--- src/rtl/alu_dispatcher.sv ---
// Issue-side ALU controller: accepts one operation, holds the ALU inputs for a
// per-class fixed latency, captures the answer and returns it with its tag.
module alu_dispatcher #(
  parameter int LAT_SIMPLE = 2,
  parameter int LAT_MUL    = 6,
  parameter int LAT_DIV    = 34,
  parameter int TAG_W      = 4
) (
  input  logic             clk,
  input  logic             rst,
  input  logic             req_valid,
  output logic             req_ready,
  input  logic [31:0]      req_op1,
  input  logic [31:0]      req_op2,
  input  logic [4:0]       req_opcode,
  input  logic [TAG_W-1:0] req_tag,
  output logic [31:0]      alu_operator_1,
  output logic [31:0]      alu_operator_2,
  output logic [4:0]       alu_opcode,
  input  logic [31:0]      alu_answer,
  output logic             rsp_valid,
  input  logic             rsp_ready,
  output logic [31:0]      rsp_data,
  output logic [TAG_W-1:0] rsp_tag,
  output logic             busy
);

  localparam int MAX_LAT = (LAT_DIV > LAT_MUL) ?
                           ((LAT_DIV > LAT_SIMPLE) ? LAT_DIV : LAT_SIMPLE) :
                           ((LAT_MUL > LAT_SIMPLE) ? LAT_MUL : LAT_SIMPLE);
  localparam int CNT_W   = (MAX_LAT > 1) ? $clog2(MAX_LAT) : 1;

  typedef enum logic [1:0] {IDLE, WAIT, DONE} state_t;

  state_t             state;
  logic [CNT_W-1:0]   count;
  logic [TAG_W-1:0]   tag_lat;

  // Counter preload: capture lands exactly LAT cycles after acceptance.
  function automatic logic [CNT_W-1:0] lat_load(input logic [4:0] op);
    if (op[4:2] == 3'b010)      return CNT_W'(LAT_MUL - 1);
    else if (op[4:2] == 3'b011) return CNT_W'(LAT_DIV - 1);
    else                        return CNT_W'(LAT_SIMPLE - 1);
  endfunction

  always_ff @(posedge clk) begin
    if (rst) begin
      state          <= IDLE;
      req_ready      <= 1'b1;
      rsp_valid      <= 1'b0;
      busy           <= 1'b0;
      rsp_data       <= '0;
      rsp_tag        <= '0;
      tag_lat        <= '0;
      alu_operator_1 <= '0;
      alu_operator_2 <= '0;
      alu_opcode     <= '0;
      count          <= '0;
    end else begin
      case (state)
        IDLE: begin
          if (req_valid && req_ready) begin
            alu_operator_1 <= req_op1;
            alu_operator_2 <= req_op2;
            alu_opcode     <= req_opcode;
            tag_lat        <= req_tag;
            count          <= lat_load(req_opcode);
            req_ready      <= 1'b0;
            busy           <= 1'b1;
            state          <= WAIT;
          end
        end
        WAIT: begin
          if (count != '0) begin
            count <= count - 1'b1;
          end else begin
            rsp_data  <= alu_answer;
            rsp_tag   <= tag_lat;
            rsp_valid <= 1'b1;
            state     <= DONE;
          end
        end
        DONE: begin
          // rsp_ready on the capture edge is ignored: valid is always seen for a cycle.
          if (rsp_valid && rsp_ready) begin
            rsp_valid <= 1'b0;
            req_ready <= 1'b1;
            busy      <= 1'b0;
            state     <= IDLE;
          end
        end
        default: begin
          state     <= IDLE;
          req_ready <= 1'b1;
          rsp_valid <= 1'b0;
          busy      <= 1'b0;
        end
      endcase
    end
  end

endmodule
--- config.mk ---
export PLATFORM = ihp-sg13g2
export DESIGN_NAME = alu_dispatcher
export DESIGN_NICKNAME = d
export VERILOG_FILES = /design/src/rtl/alu_dispatcher.sv
export SDC_FILE = /design/constraint.sdc
export NUM_CORES = 1
export LEC_CHECK = 0
export ABC_AREA = 1
export BUFFER_PORTS_ARGS = -buffer_cell sg13g2_buf_2
export CORE_ASPECT_RATIO = 0.75
export CORE_UTILIZATION = 54
export CTS_CLUSTER_SIZE = 4
export DETAILED_ROUTE_END_ITERATION = 10
export PLACE_DENSITY = 0.88
export SYNTH_ARGS = -nofsm -noshare
export SYNTH_HDL_FRONTEND = slang
export SYNTH_SLANG_ARGS = --single-unit
--- constraint.sdc ---
create_clock -name clk -period 2.65 [get_ports clk]
set_input_delay 0.53 -clock clk [delete_from_list [all_inputs] [get_ports clk]]
set_output_delay 0.53 -clock clk [all_outputs]
set_load 0.05 [all_outputs]
==> results of run 1 <==
how the worst max path moves through the flow:
stage	endpoint	cells after the start	start	slack, ps
floorplan	alu_opcode[0]$_SDFFE_PP0P_	6	rst	1380
global placement	alu_operator_2[19]$_SDFFE_PP0P_	8	req_valid	900
detailed placement	alu_operator_1[21]$_SDFFE_PP0P_	8	req_valid	790
CTS	rsp_data[21]$_SDFFE_PP0P_	10	count[0]$_SDFFE_PP0P_	940
global route	rsp_data[18]$_SDFFE_PP0P_	10	count[0]$_SDFFE_PP0P_	710
finish	rsp_data[21]$_SDFFE_PP0P_	10	count[0]$_SDFFE_PP0P_	930
state kept, by name, summed over array words and instances, names as in the netlist, 2 cells and up:
name,flops
rsp_tag,4
alu_operator_1,32
tag_lat,4
count,6
state,2
alu_operator_2,32
alu_opcode,5
rsp_data,32
metal layers:
layer	GRT usage, %	wire [um]	vias up
Metal3	17.4	10300	161
Metal1	-	-	2600
Metal2	31.1	13800	2410
Metal4	0.306	818	0
Metal5	0	0	-
through the flow:
step                      hold WS [ps]  cells  instance area (sq um)  setup slack (ps)
after CTS                          294    968                  13800               936
after global placement             274    911                  12300               903
after global routing               308    968                  13800               713
after detailed placement           278    911                  12300               788
after floorplan                    283    676                  10200              1380
final                              290    968                  13800               926
power by group through the flow:
stage | clock (mW) | combinational (mW) | sequential, mW
4_1_cts | 2.53 | 1.55 | 3.14
3_5_place_dp | 0 | 1.52 | 3.14
3_3_place_gp | 0 | 1.47 | 3.13
2_1_floorplan | 0 | 0.490 | 3.67
5_1_grt | 2.64 | 1.66 | 3.16
6_report | 2.52 | 1.56 | 3.14
cells in the final DEF (no fill, tap or decap):
cell,Yosys,final
nand2_1,20,20
nor2b_1,2,2
dfrbpq_1,120,120
nand2b_1,1,1
nor2_2,3,3
nor2_1,7,7
nand2_2,1,1
buf_16,0,16
o21ai_1,111,111
nor3_1,2,2
buf_2,16,216
nand3_1,8,8
buf_8,0,33
inv_1,119,127
tiehi,1,120
a21oi_1,120,120
nand4_1,2,2
xnor2_1,2,2
buf_1,18,57
critical path, cell delays in order (launching register included):
cell and delay, ps:
dfrbpq_1 210, nor2_2 100, nand4_1 210, nor2_2 110, nand2_1 110, buf_1 150, buf_1 150, buf_1 170
buf_1 170, o21ai_1 150, a21oi_1 60
area by class of cell:
cell class | instances | share of cell area [%]
Clock buffer | 49 | 10.9
Clock inverter | 8 | 0.315
Inverter | 119 | 4.69
Multi-Input combinational cell | 279 | 18.1
Sequential cell | 120 | 42.5
Tie cell | 120 | 6.30
Timing Repair Buffer | 273 | 17.2
cells by family (layout without fill, tap and decap cells):
group	count (synthesis)	count (layout)	synth area share [%]
AOI/OAI and AO/OA	231	231	22.4
other	1	120	0.0774
and+or+nand+nor	46	46	4.05
DFF	120	120	62.7
buffers and inverters	157	449	10.5
xor gates and xnor gates	2	2	0.310
==> results.sh, run 1 <==
export IMPL_outcome="finished, violations left"
export IMPL_violations="max-fanout violations"
export IMPL_p_total_mw=7.22
export IMPL_hp_class="flop to flop"
export IMPL_core_area_sq_um=16600
export IMPL_antenna_found_initial=0
export IMPL_num_rows=29
export IMPL_fmaxAchievable_mhz=580
export IMPL_r2r_slack_ps=930
export IMPL_tap_cells=0
export IMPL_fillers=596
export IMPL_finalHoldViolCount=0
export IMPL_yosys_area_top_type="dfrbpq_1"
export IMPL_synth_seq_cells=120
export IMPL_clkTransAtPathRegs_ps=20
export IMPL_cts_sink_count=120
export IMPL_rr_worst_depth=10
export IMPL_switchingPower_mw=2.01
export IMPL_maxCapViolations=0
export IMPL_insertion_delay_ps=380
export IMPL_pwr_share_comb_pct=21.6
export IMPL_h_tree_depth=5
export IMPL_area_delta_synth_final_pct=47.5
export IMPL_critPathMaxFanout=8
export IMPL_hpwl_um=18200
export IMPL_rr_startpoint="count[0]$_SDFFE_PP0P_"
export IMPL_io_buffers=216
export IMPL_synth_common_cells="a21oi_1, dfrbpq_1, inv_1"
export IMPL_r2r_end="rsp_data[21]$_SDFFE_PP0P_"
export IMPL_power_density_nw_per_um2=522
export IMPL_internal_power_mw=5.21
export IMPL_ctsHoldBuffers=0
export IMPL_yosysUniqueCellTypes=18
export IMPL_die_w_um=187
export IMPL_crit_path_end_kind="flop"
export IMPL_cts_root_buf="buf_8"
export IMPL_track_usage_pct=11.8
export IMPL_syn_avg_cell_area_sq_um=16.8
export IMPL_ys_flop_type="dfrbpq_1"
export IMPL_synth_area_sq_um=9370
export IMPL_grt_pass1_vias=5258
export IMPL_grt_setup_unrepaired="no"
export IMPL_yosys_area_top_type_share_pct=62.7
export IMPL_post_drt_wl_per_cell_um=25.7
export IMPL_initial_core_util_pct=56.4
export IMPL_drv_fanout=1
export IMPL_finalMaxSlewViolations=0
export IMPL_synthCells=557
export IMPL_critPathKind="flop to flop"
export IMPL_worst_pin_slew_ps=390
export IMPL_dr_pass1_iters=4
export IMPL_layout_nets=1071
export IMPL_cts_tree="built"
export IMPL_fin_util_pct=83.1
export IMPL_grt_ovfl_total=0
export IMPL_finalClockSkew_ps=20.0
export IMPL_finalWirelength_um=24900
export IMPL_hold_depth=2
export IMPL_seq_power_share_pct=43.4
export IMPL_vias_per_cell=5.34
export IMPL_cts_buffers=49
export IMPL_yosysWarnings=1
export IMPL_drc=0
export IMPL_crit_path_start_kind="flop"
export IMPL_irDropWorstVdd_mv=5.04
export IMPL_swShare_pct=27.9
export IMPL_tns_ps=0
export IMPL_synth_area_leaders="dfrbpq_1, a21oi_1, o21ai_1"
export IMPL_final_antenna_net_count=0
export IMPL_clkPwrFrac_pct=34.9
export IMPL_finalSetupViolations=0
export IMPL_grt_pass1_wl_um=37300
export IMPL_fin_crit_ps=1720
export IMPL_cts_resized=0
export IMPL_ctsLongestPathBuffers=3
export IMPL_grt_start_max_net_pins=17
export IMPL_hp_start="rsp_data[30]$_SDFFE_PP0P_"
export IMPL_yosysSeqAreaShare_pct=62.7
export IMPL_regArea_sq_um=5880
export IMPL_drive_gt1_share_pct=27.8
export IMPL_worst_ep_arrival_time_ps=1970
export IMPL_vias=5171
export IMPL_cellLeakagePower_nw=295
export IMPL_min_period_over_period_pct=65.0
export IMPL_place_congestion=0.564
export IMPL_max_slew_margin_pct=84.5
export IMPL_io_pins=217
export IMPL_drt_iter0_drc=330
export IMPL_multi_input_comb_area_sq_um=2500
export IMPL_die_y_um=149
export IMPL_cp_required_ps=2900
export IMPL_num_antenna_cells=0
export IMPL_post_cts_setup_buffer_count=0
export IMPL_min_to="rsp_data[30]$_SDFFE_PP0P_"
export IMPL_die_area_sq_um=27900
Note: power is estimated with default switching activity, not from simulation.
==> run 2, diff against run 1 <==
--- a/config.mk
+++ b/config.mk
@@ -8,10 +8,10 @@
 export ABC_AREA = 1
 export BUFFER_PORTS_ARGS = -buffer_cell sg13g2_buf_2
 export CORE_ASPECT_RATIO = 0.75
-export CORE_UTILIZATION = 54
+export CORE_UTILIZATION = 50
 export CTS_CLUSTER_SIZE = 4
 export DETAILED_ROUTE_END_ITERATION = 10
-export PLACE_DENSITY = 0.88
+export PLACE_DENSITY = 0.82
 export SYNTH_ARGS = -nofsm -noshare
 export SYNTH_HDL_FRONTEND = slang
 export SYNTH_SLANG_ARGS = --single-unit
==> constraint.sdc (replaced) <==
create_clock -name clk -period 1.6 [get_ports clk]
set_input_delay 0.32 -clock clk [delete_from_list [all_inputs] [get_ports clk]]
set_output_delay 0.32 -clock clk [all_outputs]
set_load 0.05 [all_outputs]
==> run 2 against run 1 <==
Net effect:
- the flow still finishes with violations (max-fanout violations)
- sequential share of layout area fell by 0.53 points
- fmax rose by 18%
- via count fell by 1.8%
- clock skew fell by 12 ps
- critical path type unchanged
==> results.sh, run 2 (synthesized netlist as in run 1, its figures left out) <==
export IMPL_outcome="finished, violations left"
export IMPL_violations="max-fanout violations"
export IMPL_finalSetupViolations=0
export IMPL_layout_commonest_cell="buf_2"
export IMPL_cp_required_ps=1830
export IMPL_layout_nets=1081
export IMPL_maxCapViolations=0
export IMPL_grt_start_max_net_pins=17
export IMPL_io_buffers=216
export IMPL_drv_fanout=1
export IMPL_max_slew_margin_pct=89.5
export IMPL_drive_gt1_share_pct=29.1
export IMPL_worst_pin_slew_ps=262
export IMPL_io_pins=217
export IMPL_min_period_over_period_pct=91.4
export IMPL_num_rows=30
export IMPL_cellLeakagePower_nw=362
export IMPL_tap_cells=0
export IMPL_drc=0
export IMPL_final_cell_mix="buf_2, inv_1, a21oi_1, dfrbpq_1, tiehi"
export IMPL_crit_path_start_kind="flop"
export IMPL_fin_crit_ps=1460
export IMPL_finalWirelength_um=23400
export IMPL_cts_tree="built"
export IMPL_grt_pass1_wl_um=35700
export IMPL_die_area_sq_um=29700
export IMPL_dr_pass1_iters=4
export IMPL_die_w_um=193
export IMPL_fin_util_pct=78.4
export IMPL_cts_root_buf="buf_8"
export IMPL_track_usage_pct=10.5
export IMPL_finalHoldViolCount=0
export IMPL_drt_iter0_drc=279
export IMPL_ctsLongestPathBuffers=3
export IMPL_power_density_nw_per_um2=854
export IMPL_critPathKind="flop to flop"
export IMPL_num_antenna_cells=0
export IMPL_insertion_delay_ps=370
export IMPL_cts_buffers=49
export IMPL_worst_ep_arrival_time_ps=1700
export IMPL_vias_per_cell=5.19
export IMPL_post_cts_setup_buffer_count=0
export IMPL_fmaxAchievable_mhz=684
export IMPL_vias=5079
export IMPL_crit_path_end_kind="flop"
export IMPL_grt_pass1_vias=5261
export IMPL_final_antenna_net_count=0
export IMPL_area_delta_synth_final_pct=49.4
export IMPL_grt_ovfl_total=0
export IMPL_postLayoutCellArea_sq_um=14000
export IMPL_cts_sink_count=120
export IMPL_hp_class="primary input to flop"
export IMPL_place_congestion=0.595
export IMPL_clkTransAtPathRegs_ps=20
export IMPL_antenna_found_initial=0
export IMPL_critPathMaxFanout=7
export IMPL_reg_top3="alu_operator_1: 32 flops, alu_operator_2: 32 flops, rsp_data: 32 flops"
export IMPL_finalMaxSlewViolations=0
export IMPL_cts_resized=0
export IMPL_die_y_um=154
export IMPL_dpl_cell_area_sq_um=12400
export IMPL_h_tree_depth=5
export IMPL_ctsHoldBuffers=0
export IMPL_initial_core_util_pct=52.5
export IMPL_post_drt_wl_per_cell_um=23.9
export IMPL_finalClockSkew_ps=8.07
export IMPL_hpwl_um=18600
export IMPL_irDropWorstVdd_mv=16.5
export IMPL_core_area_sq_um=17900
-- run 2: changes by cell type in the layout (fill, tap and decap cells not counted) --
cell and change:
buf_1 -6, buf_2 +11, buf_8 +5
-- run 2: area by class of cell --
type	count	area, sq um
clock buffer	49	1500
clock inverter	8	43.5
fill	709	3860
inverter	119	648
multi-input combinational	279	2500
sequential	120	5880
tie	120	871
timing repair buffer	283	2550
-- run 2: path summary, 6_finish.rpt --
kind	startpoint	endpoint	slack, ps	depth (start not counted)
worst max-delay path	count[0]$_SDFFE_PP0P_	rsp_data[6]$_SDFFE_PP0P_	140	9
worst min register to register	rsp_data[18]$_SDFFE_PP0P_	rsp_data[18]$_SDFFE_PP0P_	290	2
worst min-delay path	req_op1[21]	alu_operator_1[21]$_SDFFE_PP0P_	120	3
worst max register to register	count[0]$_SDFFE_PP0P_	rsp_data[6]$_SDFFE_PP0P_	140	9
-- run 2: routing by layer --
| metal | global-route usage (%) | routed length (um) | vias to the layer above |
|---|---|---|---|
| Metal1 | - | - | 2614 |
| Metal5 | 0 | 34 | - |
| Metal4 | 0.0889 | 718 | 4 |
| Metal2 | 26.5 | 12500 | 2326 |
| Metal3 | 16.5 | 10200 | 135 |
-- run 2: metrics by stage --
step | total power, mW | setup slack, ps | cells | hold slack, ps | setup TNS, ps
after floorplan | 6.89 | 538 | 676 | 283 | 0
after global placement | 7.69 | 331 | 917 | 274 | 0
after detailed placement | 7.81 | 150 | 919 | 279 | 0
after CTS | 12.0 | 152 | 976 | 97.9 | 0
after global routing | 12.4 | -13.9 | 978 | 96.9 | -13.9
final | 12.0 | 137 | 978 | 119 | 0
-- run 2: worst max-delay path: stages (launching register included) --
cell      delay (ps)
dfrbpq_1         220
nor2_2           100
nand4_1          210
nor2_2           100
nand2_1           90
buf_1            160
buf_2            120
buf_1            140
o21ai_1          130
a21oi_1           70
-- run 2: power by group --
group,internal (mW),switching [mW],total [mW]
registers,4.94,0.234,5.18
logic,0.782,1.86,2.64
clock network,2.97,1.16,4.13
==> run 3, diff against run 2 <==
--- a/config.mk
+++ b/config.mk
@@ -8,6 +8,7 @@
 export ABC_AREA = 1
 export BUFFER_PORTS_ARGS = -buffer_cell sg13g2_buf_2
 export CORE_ASPECT_RATIO = 0.75
+export CORE_MARGIN = 20
 export CORE_UTILIZATION = 50
 export CTS_CLUSTER_SIZE = 4
 export DETAILED_ROUTE_END_ITERATION = 10
==> run 3 against run 2 <==
Net effect:
- the run still ends with max-fanout violations unresolved
- critical path depth fell by 1
- clock skew down 4.8 ps
- register-to-register slack improved by 100 ps
- fmax grew 7.6%
- global-route usage down 0.56 points
- cell count rose by 0.10%
- core utilization hardly changed
- sequential cell count unchanged
- sequential power barely moved
- design area rose by 0.30%
- critical path type unchanged
==> results.sh, run 3 (synthesized netlist as in run 1, its figures left out) <==
export IMPL_core_area_sq_um=17900
export IMPL_grt_start_max_net_pins=17
export IMPL_h_tree_depth=5
export IMPL_violations="max-fanout violations"
export IMPL_finalWirelength_um=23600
export IMPL_hp_class="primary input to flop"
export IMPL_cellLeakagePower_nw=353
export IMPL_fin_crit_ps=1360
export IMPL_drc=0
export IMPL_post_drt_wl_per_cell_um=24.1
export IMPL_initial_core_util_pct=52.3
export IMPL_grt_pass1_wl_um=35800
export IMPL_grt_pass1_vias=5229
export IMPL_ctsLongestPathBuffers=3
export IMPL_place_congestion=0.585
export IMPL_r2r_slack_ps=240
export IMPL_hpwl_um=18800
export IMPL_num_antenna_cells=0
export IMPL_finalMaxSlewViolations=0
export IMPL_die_w_um=198
export IMPL_finalHoldViolCount=0
export IMPL_reg_top3="alu_operator_1: 32 flops, alu_operator_2: 32 flops, rsp_data: 32 flops"
export IMPL_vias=4973
export IMPL_area_delta_synth_final_pct=49.8
export IMPL_cp_required_ps=1830
export IMPL_path_depth=8
export IMPL_insertion_delay_ps=360
export IMPL_cts_root_buf="buf_8"
export IMPL_drt_iter0_drc=260
export IMPL_grt_ovfl_total=0
export IMPL_drive_gt1_share_pct=29.3
export IMPL_vias_per_cell=5.08
export IMPL_io_pins=217
export IMPL_cts_tree="built"
export IMPL_io_buffers=216
export IMPL_grt_setup_unrepaired="no"
export IMPL_endpoint="rsp_tag[3]$_SDFFE_PP0P_"
export IMPL_power_density_nw_per_um2=852
export IMPL_outcome="finished, violations left"
export IMPL_hold_depth=3
export IMPL_track_usage_pct=9.98
export IMPL_die_y_um=159
export IMPL_post_cts_setup_buffer_count=0
export IMPL_irDropWorstVdd_mv=7.97
export IMPL_cts_sink_count=120
export IMPL_min_period_over_period_pct=85.0
export IMPL_antenna_found_initial=0
export IMPL_final_cell_mix="buf_2, inv_1, a21oi_1, dfrbpq_1, tiehi"
export IMPL_fin_util_pct=78.4
export IMPL_layout_commonest_cell="buf_2"
export IMPL_final_antenna_net_count=0
export IMPL_r2r_end="rsp_tag[3]$_SDFFE_PP0P_"
export IMPL_slowest_delay_ps=210
export IMPL_critPathMaxFanout=8
export IMPL_worstSetupStartpoint="count[0]$_SDFFE_PP0P_"
export IMPL_max_slew_margin_pct=90.2
export IMPL_crit_path_end_kind="flop"
export IMPL_maxCapViolations=0
export IMPL_cts_buffers=49
export IMPL_tap_cells=0
export IMPL_fmaxAchievable_mhz=735
export IMPL_worst_ep_arrival_time_ps=1590
export IMPL_multi_input_comb_area_sq_um=2500
export IMPL_ctsHoldBuffers=0
export IMPL_rr_worst_depth=8
export IMPL_drv_fanout=1
export IMPL_rr_startpoint="count[0]$_SDFFE_PP0P_"
export IMPL_hp_start="req_op2[27]"
export IMPL_cts_resized=0
export IMPL_layout_nets=1082
export IMPL_dr_pass1_iters=4
export IMPL_path_delay_family="simple AND/OR/NAND/NOR gates"
export IMPL_num_rows=30
export IMPL_fillers=748
export IMPL_finalSetupViolations=0
export IMPL_regArea_sq_um=5880
export IMPL_crit_slowest_cell="dfrbpq_1"
export IMPL_die_area_sq_um=31400
export IMPL_critPathKind="flop to flop"
export IMPL_worst_pin_slew_ps=246
export IMPL_crit_path_start_kind="flop"
export IMPL_clkTransAtPathRegs_ps=20
export IMPL_tns_ps=0
export IMPL_worstPathCellList="nor2_2, nand4_1, nor2_2, nand2_1, buf_1, buf_1, o21ai_1, a21oi_1"
export IMPL_finalClockSkew_ps=3.24
export IMPL_crit_buf_inv=2
run 3: changes by cell type in the layout (fill, tap and decap cells not counted), sizes merged:
cell / before / now
buf: 332 / 333
run 3: final cells by class:
cell class	count	area share [%]
Inverter	119	4.61
Clock buffer	49	10.7
Sequential cell	120	41.9
Multi-Input combinational cell	279	17.8
Tie cell	120	6.20
Timing Repair Buffer	284	18.4
Clock inverter	8	0.310
run 3: power by group:
part,switching [mW],internal [mW],total [mW]
Sequential,0.239,4.94,5.18
Clock,1.16,2.97,4.13
Combinational,1.86,0.797,2.65
Total,3.25,8.71,12.0
run 3: metrics by stage:
| stage | worst slack (ps) | instances | power [mW] | hold slack (ps) | cell area (sq um) |
|---|---|---|---|---|---|
| after floorplan | 538 | 676 | 6.89 | 283 | 10200 |
| after global placement | 339 | 922 | 7.73 | 273 | 12500 |
| after detailed placement | 266 | 922 | 7.84 | 280 | 12500 |
| after CTS | 248 | 979 | 12.0 | 105 | 14000 |
| after global routing | 106 | 979 | 12.4 | 92.4 | 14000 |
| final | 240 | 979 | 12.0 | 123 | 14000 |
run 3: metal layers:
layer | track usage, % | vias up | wire length, um | share of wire (%)
Metal3 | 15.6 | 112 | 10300 | 44
Metal4 | 0.335 | 2 | 916 | 3.9
Metal5 | 0 | - | 11 | 0.047
Metal1 | - | 2631 | - | -
Metal2 | 25.1 | 2228 | 12400 | 52
run 3: worst register-to-register path, stage by stage (launching register included):
cell,delay [ps]
dfrbpq_1,210
nor2_2,110
nand4_1,200
nor2_2,100
nand2_1,80
buf_1,160
buf_1,170
o21ai_1,140
a21oi_1,50
run 3: worst min-delay path by stage:
stage               slack [ps]                              end
floorplan                  280            count[4]$_SDFFE_PP0P_
global placement           270         rsp_data[4]$_SDFFE_PP0P_
detailed placement         280          rsp_tag[1]$_SDFFE_PP0P_
CTS                        100  alu_operator_1[25]$_SDFFE_PP0P_
global route                90  alu_operator_2[13]$_SDFFE_PP0P_
finish                     120  alu_operator_2[27]$_SDFFE_PP0P_
